`config.mk`:
```
export PLATFORM = ihp-sg13g2
export DESIGN_NAME = rv_fetch_seq
export DESIGN_NICKNAME = d
export VERILOG_FILES = /design/src/rtl/rv_fetch_seq.sv
export SDC_FILE = /design/constraint.sdc
export NUM_CORES = 1
export LEC_CHECK = 0
export CORE_MARGIN = 35
export CORE_UTILIZATION = 45
export CTS_BUF_LIST = sg13g2_buf_2
export CTS_CLUSTER_DIAMETER = 200
export DETAILED_ROUTE_END_ITERATION = 12
export DONT_BUFFER_PORTS = 1
export PLACE_DENSITY = 0.62
export SYNTH_ARGS = -nofsm -noshare
export SYNTH_HDL_FRONTEND = slang
export SYNTH_SLANG_ARGS = --single-unit
```
`constraint.sdc`:
```
create_clock -name clk_i -period 3.05 [get_ports clk_i]
set_clock_uncertainty 0.2 [all_clocks]
set_input_delay 0.61 -clock clk_i [delete_from_list [all_inputs] [get_ports clk_i]]
set_output_delay 0.61 -clock clk_i [all_outputs]
set_load 0.01 [all_outputs]
```
`src/rtl/rv_fetch_seq.sv`:
```
// rv_fetch_seq: instruction fetch sequencer for the uRV pipeline.
// Owns the PC, issues single-cycle-latency reads to the instruction memory,
// and hands fetched words (with PC) to predecode over a valid/stall
// interface, using a one-entry skid buffer for full throughput under stalls.
// Optional feature macro: RV_FETCH_ALIGN_CHECK_EN (misaligned redirect
// targets deliver a flagged NOP as the first word).
//
// state    | meaning
// ---------+-----------------------------------------------------------
// ST_RESET | held in reset / first cycle after release, no fetch
// ST_RUN   | normal fetch, responses land in output or skid register
// ST_FLUSH | one cycle after a redirect that had a request outstanding;
//          | im_data_i is stale and discarded

module rv_fetch_seq #(
  parameter logic [31:0] BOOT_ADDR = 32'h0000_0000
) (
  input  logic        clk_i,
  input  logic        rst_n_i,
  output logic [31:0] im_addr_o,
  output logic        im_rd_o,
  input  logic [31:0] im_data_i,
  input  logic        f_stall_i,
  input  logic        x_bra_i,
  input  logic [31:0] x_pc_bra_i,
  output logic [31:0] f_ir_o,
  output logic [31:0] f_pc_o,
  output logic        f_valid_o,
  output logic        f_misaligned_o
);

  localparam logic [31:0] NOP = 32'h0000_0013;

  typedef enum logic [1:0] {
    ST_RESET = 2'd0,
    ST_RUN   = 2'd1,
    ST_FLUSH = 2'd2
  } state_t;

  state_t      state_q, state_nxt;

  logic [31:0] pc_q;
  logic [31:0] out_ir_q, out_pc_q;
  logic        out_v_q, out_mis_q;
  logic [31:0] skid_ir_q, skid_pc_q;
  logic        skid_v_q, skid_mis_q;
  logic        inflight_q, inflight_mis_q;
  logic [31:0] inflight_pc_q;
  logic        mis_pend_q;

  logic        fetching;
  logic        out_free;
  logic        land;
  logic        skid_nv;
  logic        issue;
  logic [31:0] resp_ir;
  logic [31:0] tgt;
  logic        tgt_mis;

  assign tgt = {x_pc_bra_i[31:2], 2'b00};

`ifdef RV_FETCH_ALIGN_CHECK_EN
  assign tgt_mis = |x_pc_bra_i[1:0];
`else
  logic unused_tgt_lsb;
  assign unused_tgt_lsb = ^x_pc_bra_i[1:0];
  assign tgt_mis        = 1'b0;
`endif

  // Datapath steering: where a response lands and whether a new read may go out
  always_comb begin
    fetching = (state_q == ST_RUN) || (state_q == ST_FLUSH);
    out_free = !out_v_q || !f_stall_i;
    // In FLUSH the returning data belongs to a killed request
    land     = inflight_q && (state_q == ST_RUN) && !x_bra_i;
    resp_ir  = inflight_mis_q ? NOP : im_data_i;
    // Occupancy the skid will have after this edge. Issue is held off whenever
    // it would be occupied, so the next response always has somewhere to go.
    if (skid_v_q) skid_nv = out_free ? land : 1'b1;
    else          skid_nv = land && !out_free;
    issue    = fetching && rst_n_i && !x_bra_i && !skid_nv;
  end

  // FSM state register
  always_ff @(posedge clk_i) begin
    if (!rst_n_i) state_q <= ST_RESET;
    else          state_q <= state_nxt;
  end

  // FSM next-state logic; a redirect with a request outstanding passes through FLUSH
  always_comb begin
    state_nxt = state_q;
    case (state_q)
      ST_RESET: state_nxt = ST_RUN;
      ST_RUN:   state_nxt = (x_bra_i && inflight_q) ? ST_FLUSH : ST_RUN;
      ST_FLUSH: state_nxt = ST_RUN;
      default:  state_nxt = ST_RESET;
    endcase
  end

  // FSM outputs: memory request port
  always_comb begin
    im_rd_o   = issue;
    im_addr_o = issue ? pc_q : 32'h0;
  end

  // PC, in-flight tracking, output and skid registers; redirect beats everything
  always_ff @(posedge clk_i) begin
    if (!rst_n_i) begin
      pc_q           <= BOOT_ADDR;
      inflight_q     <= 1'b0;
      inflight_pc_q  <= 32'h0;
      inflight_mis_q <= 1'b0;
      mis_pend_q     <= 1'b0;
      out_ir_q       <= 32'h0;
      out_pc_q       <= 32'h0;
      out_v_q        <= 1'b0;
      out_mis_q      <= 1'b0;
      skid_ir_q      <= 32'h0;
      skid_pc_q      <= 32'h0;
      skid_v_q       <= 1'b0;
      skid_mis_q     <= 1'b0;
    end else if (x_bra_i) begin
      pc_q       <= tgt;
      mis_pend_q <= tgt_mis;
      inflight_q <= 1'b0;
      out_v_q    <= 1'b0;
      out_mis_q  <= 1'b0;
      skid_v_q   <= 1'b0;
    end else begin
      inflight_q <= issue;
      if (issue) begin
        pc_q           <= pc_q + 32'd4;
        inflight_pc_q  <= pc_q;
        inflight_mis_q <= mis_pend_q;
        mis_pend_q     <= 1'b0;
      end

      if (out_free) begin
        if (skid_v_q) begin
          out_ir_q  <= skid_ir_q;
          out_pc_q  <= skid_pc_q;
          out_mis_q <= skid_mis_q;
          out_v_q   <= 1'b1;
        end else if (land) begin
          out_ir_q  <= resp_ir;
          out_pc_q  <= inflight_pc_q;
          out_mis_q <= inflight_mis_q;
          out_v_q   <= 1'b1;
        end else begin
          out_v_q   <= 1'b0;
          out_mis_q <= 1'b0;
        end
      end

      if ((skid_v_q && out_free) || (!skid_v_q && !out_free)) begin
        skid_v_q <= land;
        if (land) begin
          skid_ir_q  <= resp_ir;
          skid_pc_q  <= inflight_pc_q;
          skid_mis_q <= inflight_mis_q;
        end
      end
    end
  end

  assign f_ir_o         = out_ir_q;
  assign f_pc_o         = out_pc_q;
  assign f_valid_o      = out_v_q;
  assign f_misaligned_o = out_mis_q;

endmodule

```
==> impl_metrics.xml, run 1 <==
<?xml version="1.0" encoding="UTF-8"?>
<metrics>
  <group name="sta">
    <metric name="timing.slew.headroom" unit="%">73.2</metric>
    <metric name="finalCriticalPeriod" unit="ps">2750</metric>
    <metric name="fanout_violations" unit="">1</metric>
    <metric name="hold_viol_final" unit="">0</metric>
    <metric name="post-route-period-util" unit="%">90.3</metric>
    <metric name="grt_setup_unrepaired" unit="">false</metric>
    <metric name="final-setup-viol-count" unit="">0</metric>
    <metric name="clock.fmax" unit="MHz">363</metric>
    <metric name="worst_pin_slew" unit="ps">671</metric>
    <metric name="slew_viol_final" unit="">0</metric>
    <metric name="tns" unit="ps">0</metric>
  </group>
  <group name="global_route">
    <metric name="grt_first_pass_wirelength" unit="mm">57.4</metric>
    <metric name="globalRouteOverflowTotal" unit="">0</metric>
    <metric name="globalRouteTotalUtil" unit="%">6.81</metric>
    <metric name="number_of_global_route_vias_before_repair" unit="">8009</metric>
    <metric name="grt_start_max_net_pins" unit="">46</metric>
    <metric name="grt_antenna_before_repair" unit="">0</metric>
  </group>
  <group name="cts">
    <metric name="number_of_sinks_on_the_clock_net" unit="">189</metric>
    <metric name="clock_path_buffers" unit="">3</metric>
    <metric name="worstSkewPairLatency" unit="ps">450</metric>
    <metric name="cts-resized-gates" unit="">0</metric>
    <metric name="cts_tree" unit="">built</metric>
    <metric name="holdBufCountCts" unit="">0</metric>
    <metric name="num_cts_buffers" unit="">49</metric>
    <metric name="postCtsSetupRepairBufs" unit="">0</metric>
    <metric name="h_tree_depth_reported_by_cts" unit="">5</metric>
    <metric name="clock_pin_slew_on_the_worst_setup_and_hold_paths" unit="ps">80</metric>
    <metric name="cts_root_buffer" unit="">sg13g2_buf_2</metric>
  </group>
  <group name="setup_path">
    <metric name="startpoint_type" unit="">register</metric>
    <metric name="crit_required" unit="ps">2240</metric>
    <metric name="critPathKind" unit="">reg2out</metric>
    <metric name="critPathMaxStageDelay" unit="ps">260</metric>
    <metric name="critical-path-top-cell-by-count" unit="">sg13g2_nand2_1</metric>
    <metric name="cells_along_the_critical_path" unit="">xor2_1 -&gt; and3_1 -&gt; nand2_1 -&gt; inv_4 -&gt; buf_1 -&gt; nand2_1 -&gt; inv_1</metric>
    <metric name="r2r-start" unit="">skid_v_q</metric>
    <metric name="worst_setup_path_startpoint" unit="">state_q[0]</metric>
    <metric name="highest_fanout_seen_on_the_critical_path" unit="">8</metric>
    <metric name="worstSetupEndpointType" unit="">primary output</metric>
    <metric name="worst_ep_arrival_time" unit="ps">1940</metric>
    <metric name="crit_slowest_cell" unit="">sg13g2_nand2_1</metric>
  </group>
  <group name="drt">
    <metric name="metal4_wirelength" unit="um">731</metric>
    <metric name="route.antenna.remaining_nets" unit="">0</metric>
    <metric name="wl_per_cell" unit="um">27.1</metric>
    <metric name="metal3WireLength" unit="mm">17.9</metric>
    <metric name="route.final.wire_length" unit="mm">39.1</metric>
    <metric name="route.detailed.vias_per_inst" unit="">5.66</metric>
    <metric name="remaining_drc_errors" unit="">0</metric>
    <metric name="dr.first_iter.drc_count" unit="">400</metric>
    <metric name="detail_route.wirelength.metal2" unit="mm">20.5</metric>
    <metric name="detailedRoute.firstPassIterationCount" unit="">5</metric>
    <metric name="via_count" unit="">8151</metric>
  </group>
  <group name="power_and_ir_drop">
    <metric name="p_total" unit="uW">4510</metric>
    <metric name="combinationalPowerShare" unit="%">4.2</metric>
    <metric name="power.static_leakage" unit="uW">1.26</metric>
    <metric name="worst_ir_drop_vdd" unit="mV">3.70</metric>
    <metric name="seqPwrFrac" unit="%">75.8</metric>
    <metric name="switching_part_of_the_total" unit="%">16.4</metric>
    <metric name="net-switching-power" unit="uW">738</metric>
    <metric name="power.internal" unit="uW">3770</metric>
    <metric name="power_per_cell_area" unit="nW/um^2">225</metric>
    <metric name="pwr-share-clk" unit="%">20.0</metric>
  </group>
  <group name="yosys">
    <metric name="ys_warn_count" unit="">1</metric>
    <metric name="ys.flop_type" unit="">sg13g2_dfrbpq_1</metric>
    <metric name="post-synth-top-count-cell" unit="">sg13g2_nand2_1</metric>
    <metric name="synthCells" unit="">1168</metric>
    <metric name="synth_top_area_cell" unit="">sg13g2_dfrbpq_1</metric>
    <metric name="synthDistinctLibCells" unit="">36</metric>
    <metric name="cell_area_after_technology_mapping" unit="um^2">18000</metric>
    <metric name="synth.top_cells.by_area" unit="">sg13g2_dfrbpq_1, sg13g2_a21oi_1, sg13g2_nand2_1</metric>
    <metric name="synth.top_cell.area_share" unit="%">51.5</metric>
    <metric name="synth.yosys.seq_area_share" unit="%">51.5</metric>
    <metric name="synth.cells.most_frequent" unit="">sg13g2_nand2_1, sg13g2_dfrbpq_1, sg13g2_a21oi_1, sg13g2_o21ai_1, sg13g2_nor2_1</metric>
    <metric name="ys_ff_latch" unit="">189</metric>
    <metric name="syn_area_per_cell" unit="um^2">15.4</metric>
  </group>
  <group name="floorplan">
    <metric name="core-area" unit="um^2">39200</metric>
    <metric name="fp-row-count" unit="">52</metric>
    <metric name="tapCellCount" unit="">0</metric>
    <metric name="initial_utilization" unit="%">45.8</metric>
    <metric name="top_level_ports" unit="">167</metric>
    <metric name="die_width" unit="um">270</metric>
    <metric name="die_height" unit="um">270</metric>
    <metric name="design.die.area" unit="um^2">72800</metric>
  </group>
  <group name="run_status">
    <metric name="run_status" unit="">finished, violations left</metric>
    <metric name="violations_in_the_final_reports" unit="">fanout limit</metric>
  </group>
  <group name="layout">
    <metric name="design.final.nets" unit="">1508</metric>
    <metric name="drive_above_1_share" unit="%">5.14</metric>
    <metric name="diodes" unit="">0</metric>
    <metric name="syn2layout_area_growth" unit="%">11.7</metric>
    <metric name="fillCellCount" unit="">2301</metric>
  </group>
  <group name="worst_hold_path">
    <metric name="min_path_type" unit="">in2reg</metric>
    <metric name="min-delay-start" unit="">x_bra_i</metric>
  </group>
  <group name="placed_design">
    <metric name="portBuffers" unit="">0</metric>
    <metric name="routability_congestion_estimate_from_global_placement" unit="">0.513</metric>
    <metric name="hpwlAfterDp" unit="mm">30.3</metric>
  </group>
  <group name="run">
    <metric name="timing.max_cap.violations" unit="">0</metric>
  </group>
</metrics>
-- state kept, by name, summed over array words and instances (netlist names) --
register       cells
skid_v_q           1
inflight_q         1
f_pc_o            30
skid_pc_q         30
f_ir_o            32
skid_ir_q         32
state_q            2
pc_q              30
inflight_pc_q     30
f_valid_o          1
-- worst paths after layout --
kind / endpoint / slack [ps] / cells past startpoint
max: im_addr_o[2] / 300 / 7
min: pc_q[19] / 60 / 2
max reg2reg: skid_ir_q[31] / 850 / 8
min reg2reg: skid_pc_q[9] / 110 / 2
-- cell type report --
class | instances | area, um^2 | share of cell area (%)
Clock buffer | 49 | 445 | 2.22
Tie cell | 194 | 1410 | 7.02
Inverter | 43 | 240 | 1.19
Multi-Input combinational cell | 818 | 7300 | 36.4
Timing Repair Buffer | 145 | 1400 | 6.95
Sequential cell | 189 | 9260 | 46.2
Clock inverter | 3 | 16.3 | 0.0814
-- routing by layer --
layer	track usage, %	up-vias	share of wire, %
Metal2	16.4	3643	52
Metal4	0.0466	2	1.9
Metal3	11.3	137	46
Metal5	0	-	0.0077
Metal1	-	4369	-
-- cell families after synthesis --
group,count (synthesis),share of synthesized area [%]
xor gates and xnor gates,2,0.162
other,2,0.0808
AOI/OAI and AO/OA,311,16.4
DFF,189,51.5
muxes,4,0.404
buffers and inverters,159,7.76
and+or+nand+nor,501,23.7
-- worst max-delay path: cells and delay by family (launching register included) --
kind / cells / cell delay [ps]
DFF: 1 / 220
buffers and inverters: 3 / 400
xor gates and xnor gates: 1 / 190
and+or+nand+nor: 3 / 690
-- placed cells by master, fill, tap and decap left out, types with 10 or more instances in the layout --
master and count:
sg13g2_a21oi_1 186, sg13g2_a22oi_1 22, sg13g2_and2_1 70, sg13g2_and3_1 10, sg13g2_buf_1 104, sg13g2_buf_2 57, sg13g2_dfrbpq_1 189, sg13g2_dlygate4sd3_1 29
sg13g2_inv_1 45, sg13g2_nand2_1 209, sg13g2_nand2b_1 65, sg13g2_nor2_1 77, sg13g2_nor3_1 16, sg13g2_o21ai_1 85, sg13g2_tiehi 189
-- power groups by stage --
stage               clock (uW)  combinational (uW)  sequential (uW)
CTS                        937                 159             3410
finish                     902                 188             3420
global route              1040                 214             3410
global placement             0                 156             3490
floorplan                    0                 156             3460
detailed placement           0                 158             3490
-- per-stage QoR --
step	cells	instance area, um^2	setup WS (ps)	util, %	hold WS, ps
2_1_floorplan	1360	19400	794	-	77.2
3_3_place_gp	1360	19100	398	48.7	90.4
3_5_place_dp	1360	19100	394	48.7	95.3
4_1_cts	1412	19600	229	49.9	15.4
5_1_grt	1441	20100	27.9	51.1	0.116
6_report	1441	20100	297	51.1	62.5
Power figures use the tool's default switching activity.
==> inputs of run 2 (changes only) <==
Settings changed: SETUP_SLACK_MARGIN set to 0.3.
Clock period 3.05 ns to 3.1 ns, I/O delays scaled along.
==> run 2 against run 1 <==
Compared with the run above:
- the run still ends with fanout limit unresolved
- final area decreased by 0.48%
- sequential power shrank 2%
- hold slack improved by 8.1 ps
- clock power down 2%
- non-clock buffer count grew 1
- wire length shrank 0.33%
- largest cell class unchanged
==> impl_metrics.xml, run 2 (same netlist as run 1, synthesis figures left out) <==
<?xml version="1.0" encoding="UTF-8"?>
<metrics>
  <group name="run_status">
    <metric name="run_status" unit="">finished, violations left</metric>
    <metric name="violations_in_the_final_reports" unit="">fanout limit</metric>
  </group>
  <group name="floorplan">
    <metric name="tapCellCount" unit="">0</metric>
    <metric name="fp-row-count" unit="">52</metric>
    <metric name="die_height" unit="um">270</metric>
    <metric name="top_level_ports" unit="">167</metric>
    <metric name="core-area" unit="um^2">39200</metric>
    <metric name="die_width" unit="um">270</metric>
    <metric name="initial_utilization" unit="%">45.8</metric>
    <metric name="design.die.area" unit="um^2">72800</metric>
  </group>
  <group name="sta">
    <metric name="post-route-period-util" unit="%">82.2</metric>
    <metric name="timing.slew.headroom" unit="%">76.6</metric>
    <metric name="worst_pin_slew" unit="ps">586</metric>
    <metric name="final-setup-viol-count" unit="">0</metric>
    <metric name="finalCriticalPeriod" unit="ps">2550</metric>
    <metric name="whs" unit="ps">70.5</metric>
    <metric name="fanout_violations" unit="">1</metric>
    <metric name="grt_setup_unrepaired" unit="">false</metric>
    <metric name="clock.fmax" unit="MHz">392</metric>
    <metric name="slew_viol_final" unit="">0</metric>
    <metric name="hold_viol_final" unit="">0</metric>
    <metric name="tns" unit="ps">0</metric>
  </group>
  <group name="placed_design">
    <metric name="routability_congestion_estimate_from_global_placement" unit="">0.520</metric>
    <metric name="hpwlAfterDp" unit="mm">30.3</metric>
    <metric name="portBuffers" unit="">0</metric>
  </group>
  <group name="global_route">
    <metric name="globalRouteOverflowTotal" unit="">0</metric>
    <metric name="grt_first_pass_wirelength" unit="mm">57.7</metric>
    <metric name="grt_start_max_net_pins" unit="">46</metric>
    <metric name="grt_antenna_before_repair" unit="">0</metric>
    <metric name="number_of_global_route_vias_before_repair" unit="">8091</metric>
    <metric name="globalRouteTotalUtil" unit="%">6.82</metric>
  </group>
  <group name="layout">
    <metric name="syn2layout_area_growth" unit="%">11.1</metric>
    <metric name="fillCellCount" unit="">2346</metric>
    <metric name="diodes" unit="">0</metric>
    <metric name="drive_above_1_share" unit="%">4.79</metric>
    <metric name="mostFrequentLayoutCells" unit="">sg13g2_nand2_1, sg13g2_dfrbpq_1, sg13g2_tiehi, sg13g2_a21oi_1, sg13g2_buf_1</metric>
    <metric name="design.final.nets" unit="">1509</metric>
    <metric name="commonest_non_fill_non_tap_cell_in_the_layout" unit="">sg13g2_nand2_1</metric>
  </group>
  <group name="power_and_ir_drop">
    <metric name="power_per_cell_area" unit="nW/um^2">222</metric>
    <metric name="worst_ir_drop_vdd" unit="mV">3.67</metric>
    <metric name="power.static_leakage" unit="uW">1.25</metric>
  </group>
  <group name="setup_path">
    <metric name="crit-reg2reg-capture" unit="">skid_ir_q[0]</metric>
    <metric name="crit_required" unit="ps">2280</metric>
    <metric name="endpoint" unit="">im_addr_o[23]</metric>
    <metric name="worst_setup_path_startpoint" unit="">state_q[1]</metric>
    <metric name="startpoint_type" unit="">register</metric>
    <metric name="r2r-start" unit="">skid_v_q</metric>
    <metric name="critPathKind" unit="">reg2out</metric>
    <metric name="worst-r2r-cell-count" unit="">8</metric>
    <metric name="worst_ep_arrival_time" unit="ps">1730</metric>
    <metric name="worst-r2r-setup-slack" unit="ps">1020</metric>
    <metric name="worstSetupEndpointType" unit="">primary output</metric>
    <metric name="highest_fanout_seen_on_the_critical_path" unit="">7</metric>
  </group>
  <group name="cts">
    <metric name="h_tree_depth_reported_by_cts" unit="">5</metric>
    <metric name="clock_path_buffers" unit="">3</metric>
    <metric name="number_of_sinks_on_the_clock_net" unit="">189</metric>
    <metric name="worstSkewPairLatency" unit="ps">460</metric>
    <metric name="clock_pin_slew_on_the_worst_setup_and_hold_paths" unit="ps">80</metric>
    <metric name="cts_root_buffer" unit="">sg13g2_buf_2</metric>
    <metric name="num_cts_buffers" unit="">49</metric>
    <metric name="cts_tree" unit="">built</metric>
  </group>
  <group name="run">
    <metric name="timing.max_cap.violations" unit="">0</metric>
  </group>
  <group name="drt">
    <metric name="remaining_drc_errors" unit="">0</metric>
    <metric name="detailedRoute.firstPassIterationCount" unit="">6</metric>
    <metric name="via_count" unit="">7999</metric>
    <metric name="dr.first_iter.drc_count" unit="">323</metric>
    <metric name="route.detailed.vias_per_inst" unit="">5.55</metric>
    <metric name="route.antenna.remaining_nets" unit="">0</metric>
    <metric name="wl_per_cell" unit="um">27.0</metric>
    <metric name="route.final.wire_length" unit="mm">38.9</metric>
  </group>
  <group name="worst_hold_path">
    <metric name="min_path_type" unit="">in2reg</metric>
  </group>
</metrics>
## run 2: cell count changes in the layout (fill, tap and decap cells not counted)
| cell | delta |
|---|---|
| sg13g2_and3_1 | -1 |
| sg13g2_and3_2 | +1 |
| sg13g2_buf_1 | +12 |
| sg13g2_buf_2 | -3 |
| sg13g2_buf_8 | -4 |
| sg13g2_dlygate4sd3_1 | -4 |
| sg13g2_nand2_1 | -1 |
| sg13g2_nand2_2 | +1 |
## run 2: routing by layer
metal	part of all wire [%]	routed length, um	global-route usage [%]	up-vias
Metal1	-	-	-	4368
Metal3	46	17800	11.3	97
Metal2	52	20400	16.4	3528
Metal4	1.8	696	0	6
Metal5	0.039	15	0	-
## run 2: worst min path at each step
stage | end | depth (start not counted) | startpoint
final | skid_ir_q[31] | 2 | im_data_i[31]
after global routing | skid_ir_q[26] | 2 | im_data_i[26]
after CTS | skid_ir_q[14] | 2 | im_data_i[14]
after detailed placement | skid_pc_q[4] | 2 | skid_pc_q[4]
after global placement | skid_pc_q[3] | 2 | skid_pc_q[3]
after floorplan | state_q[0] | 1 | state_q[0]
## run 2: cell type report
| cell class | count | area (um^2) | share of cell area [%] |
|---|---|---|---|
| Clock inverter | 3 | 16.3 | 0.0818 |
| Sequential cell | 189 | 9260 | 46.4 |
| Multi-Input combinational cell | 818 | 7300 | 36.6 |
| Clock buffer | 49 | 445 | 2.23 |
| Timing Repair Buffer | 146 | 1300 | 6.49 |
| Tie cell | 194 | 1410 | 7.05 |
| Inverter | 43 | 240 | 1.20 |
## run 2: repair_timing
action / 4_1_cts / 5_1_grt
setup buffers: 0 / 1
hold buffers: 0 / 25
gates resized for setup: 1 / 1
endpoints found under the setup margin: 4 / 9
hold endpoints to repair: 0 / 29
## run 2: metrics by stage
stage	std cells	cell area [um^2]	setup WS (ps)	total power [uW]	utilization, %
floorplan	1360	19400	824	3560	-
global placement	1364	19100	482	3590	48.6
detailed placement	1364	19100	419	3590	48.6
CTS	1416	19600	388	4440	49.8
global route	1442	20000	305	4580	50.9
finish	1442	20000	552	4430	50.9
## run 2: report_power, final
part / total (uW) / internal (uW) / switching [uW]
clock: 887 / 317 / 569
sequential: 3360 / 3320 / 39.9
combinational: 182 / 66.5 / 116
total: 4430 / 3700 / 724
## run 2: critical path, stage by stage, from the launching register on
cell and delay (ps):
sg13g2_dfrbpq_1 220, sg13g2_xor2_1 170, sg13g2_and3_2 220, sg13g2_nand2_2 90, sg13g2_inv_4 60, sg13g2_buf_1 150, sg13g2_buf_1 170, sg13g2_nand2_1 110
sg13g2_inv_1 100
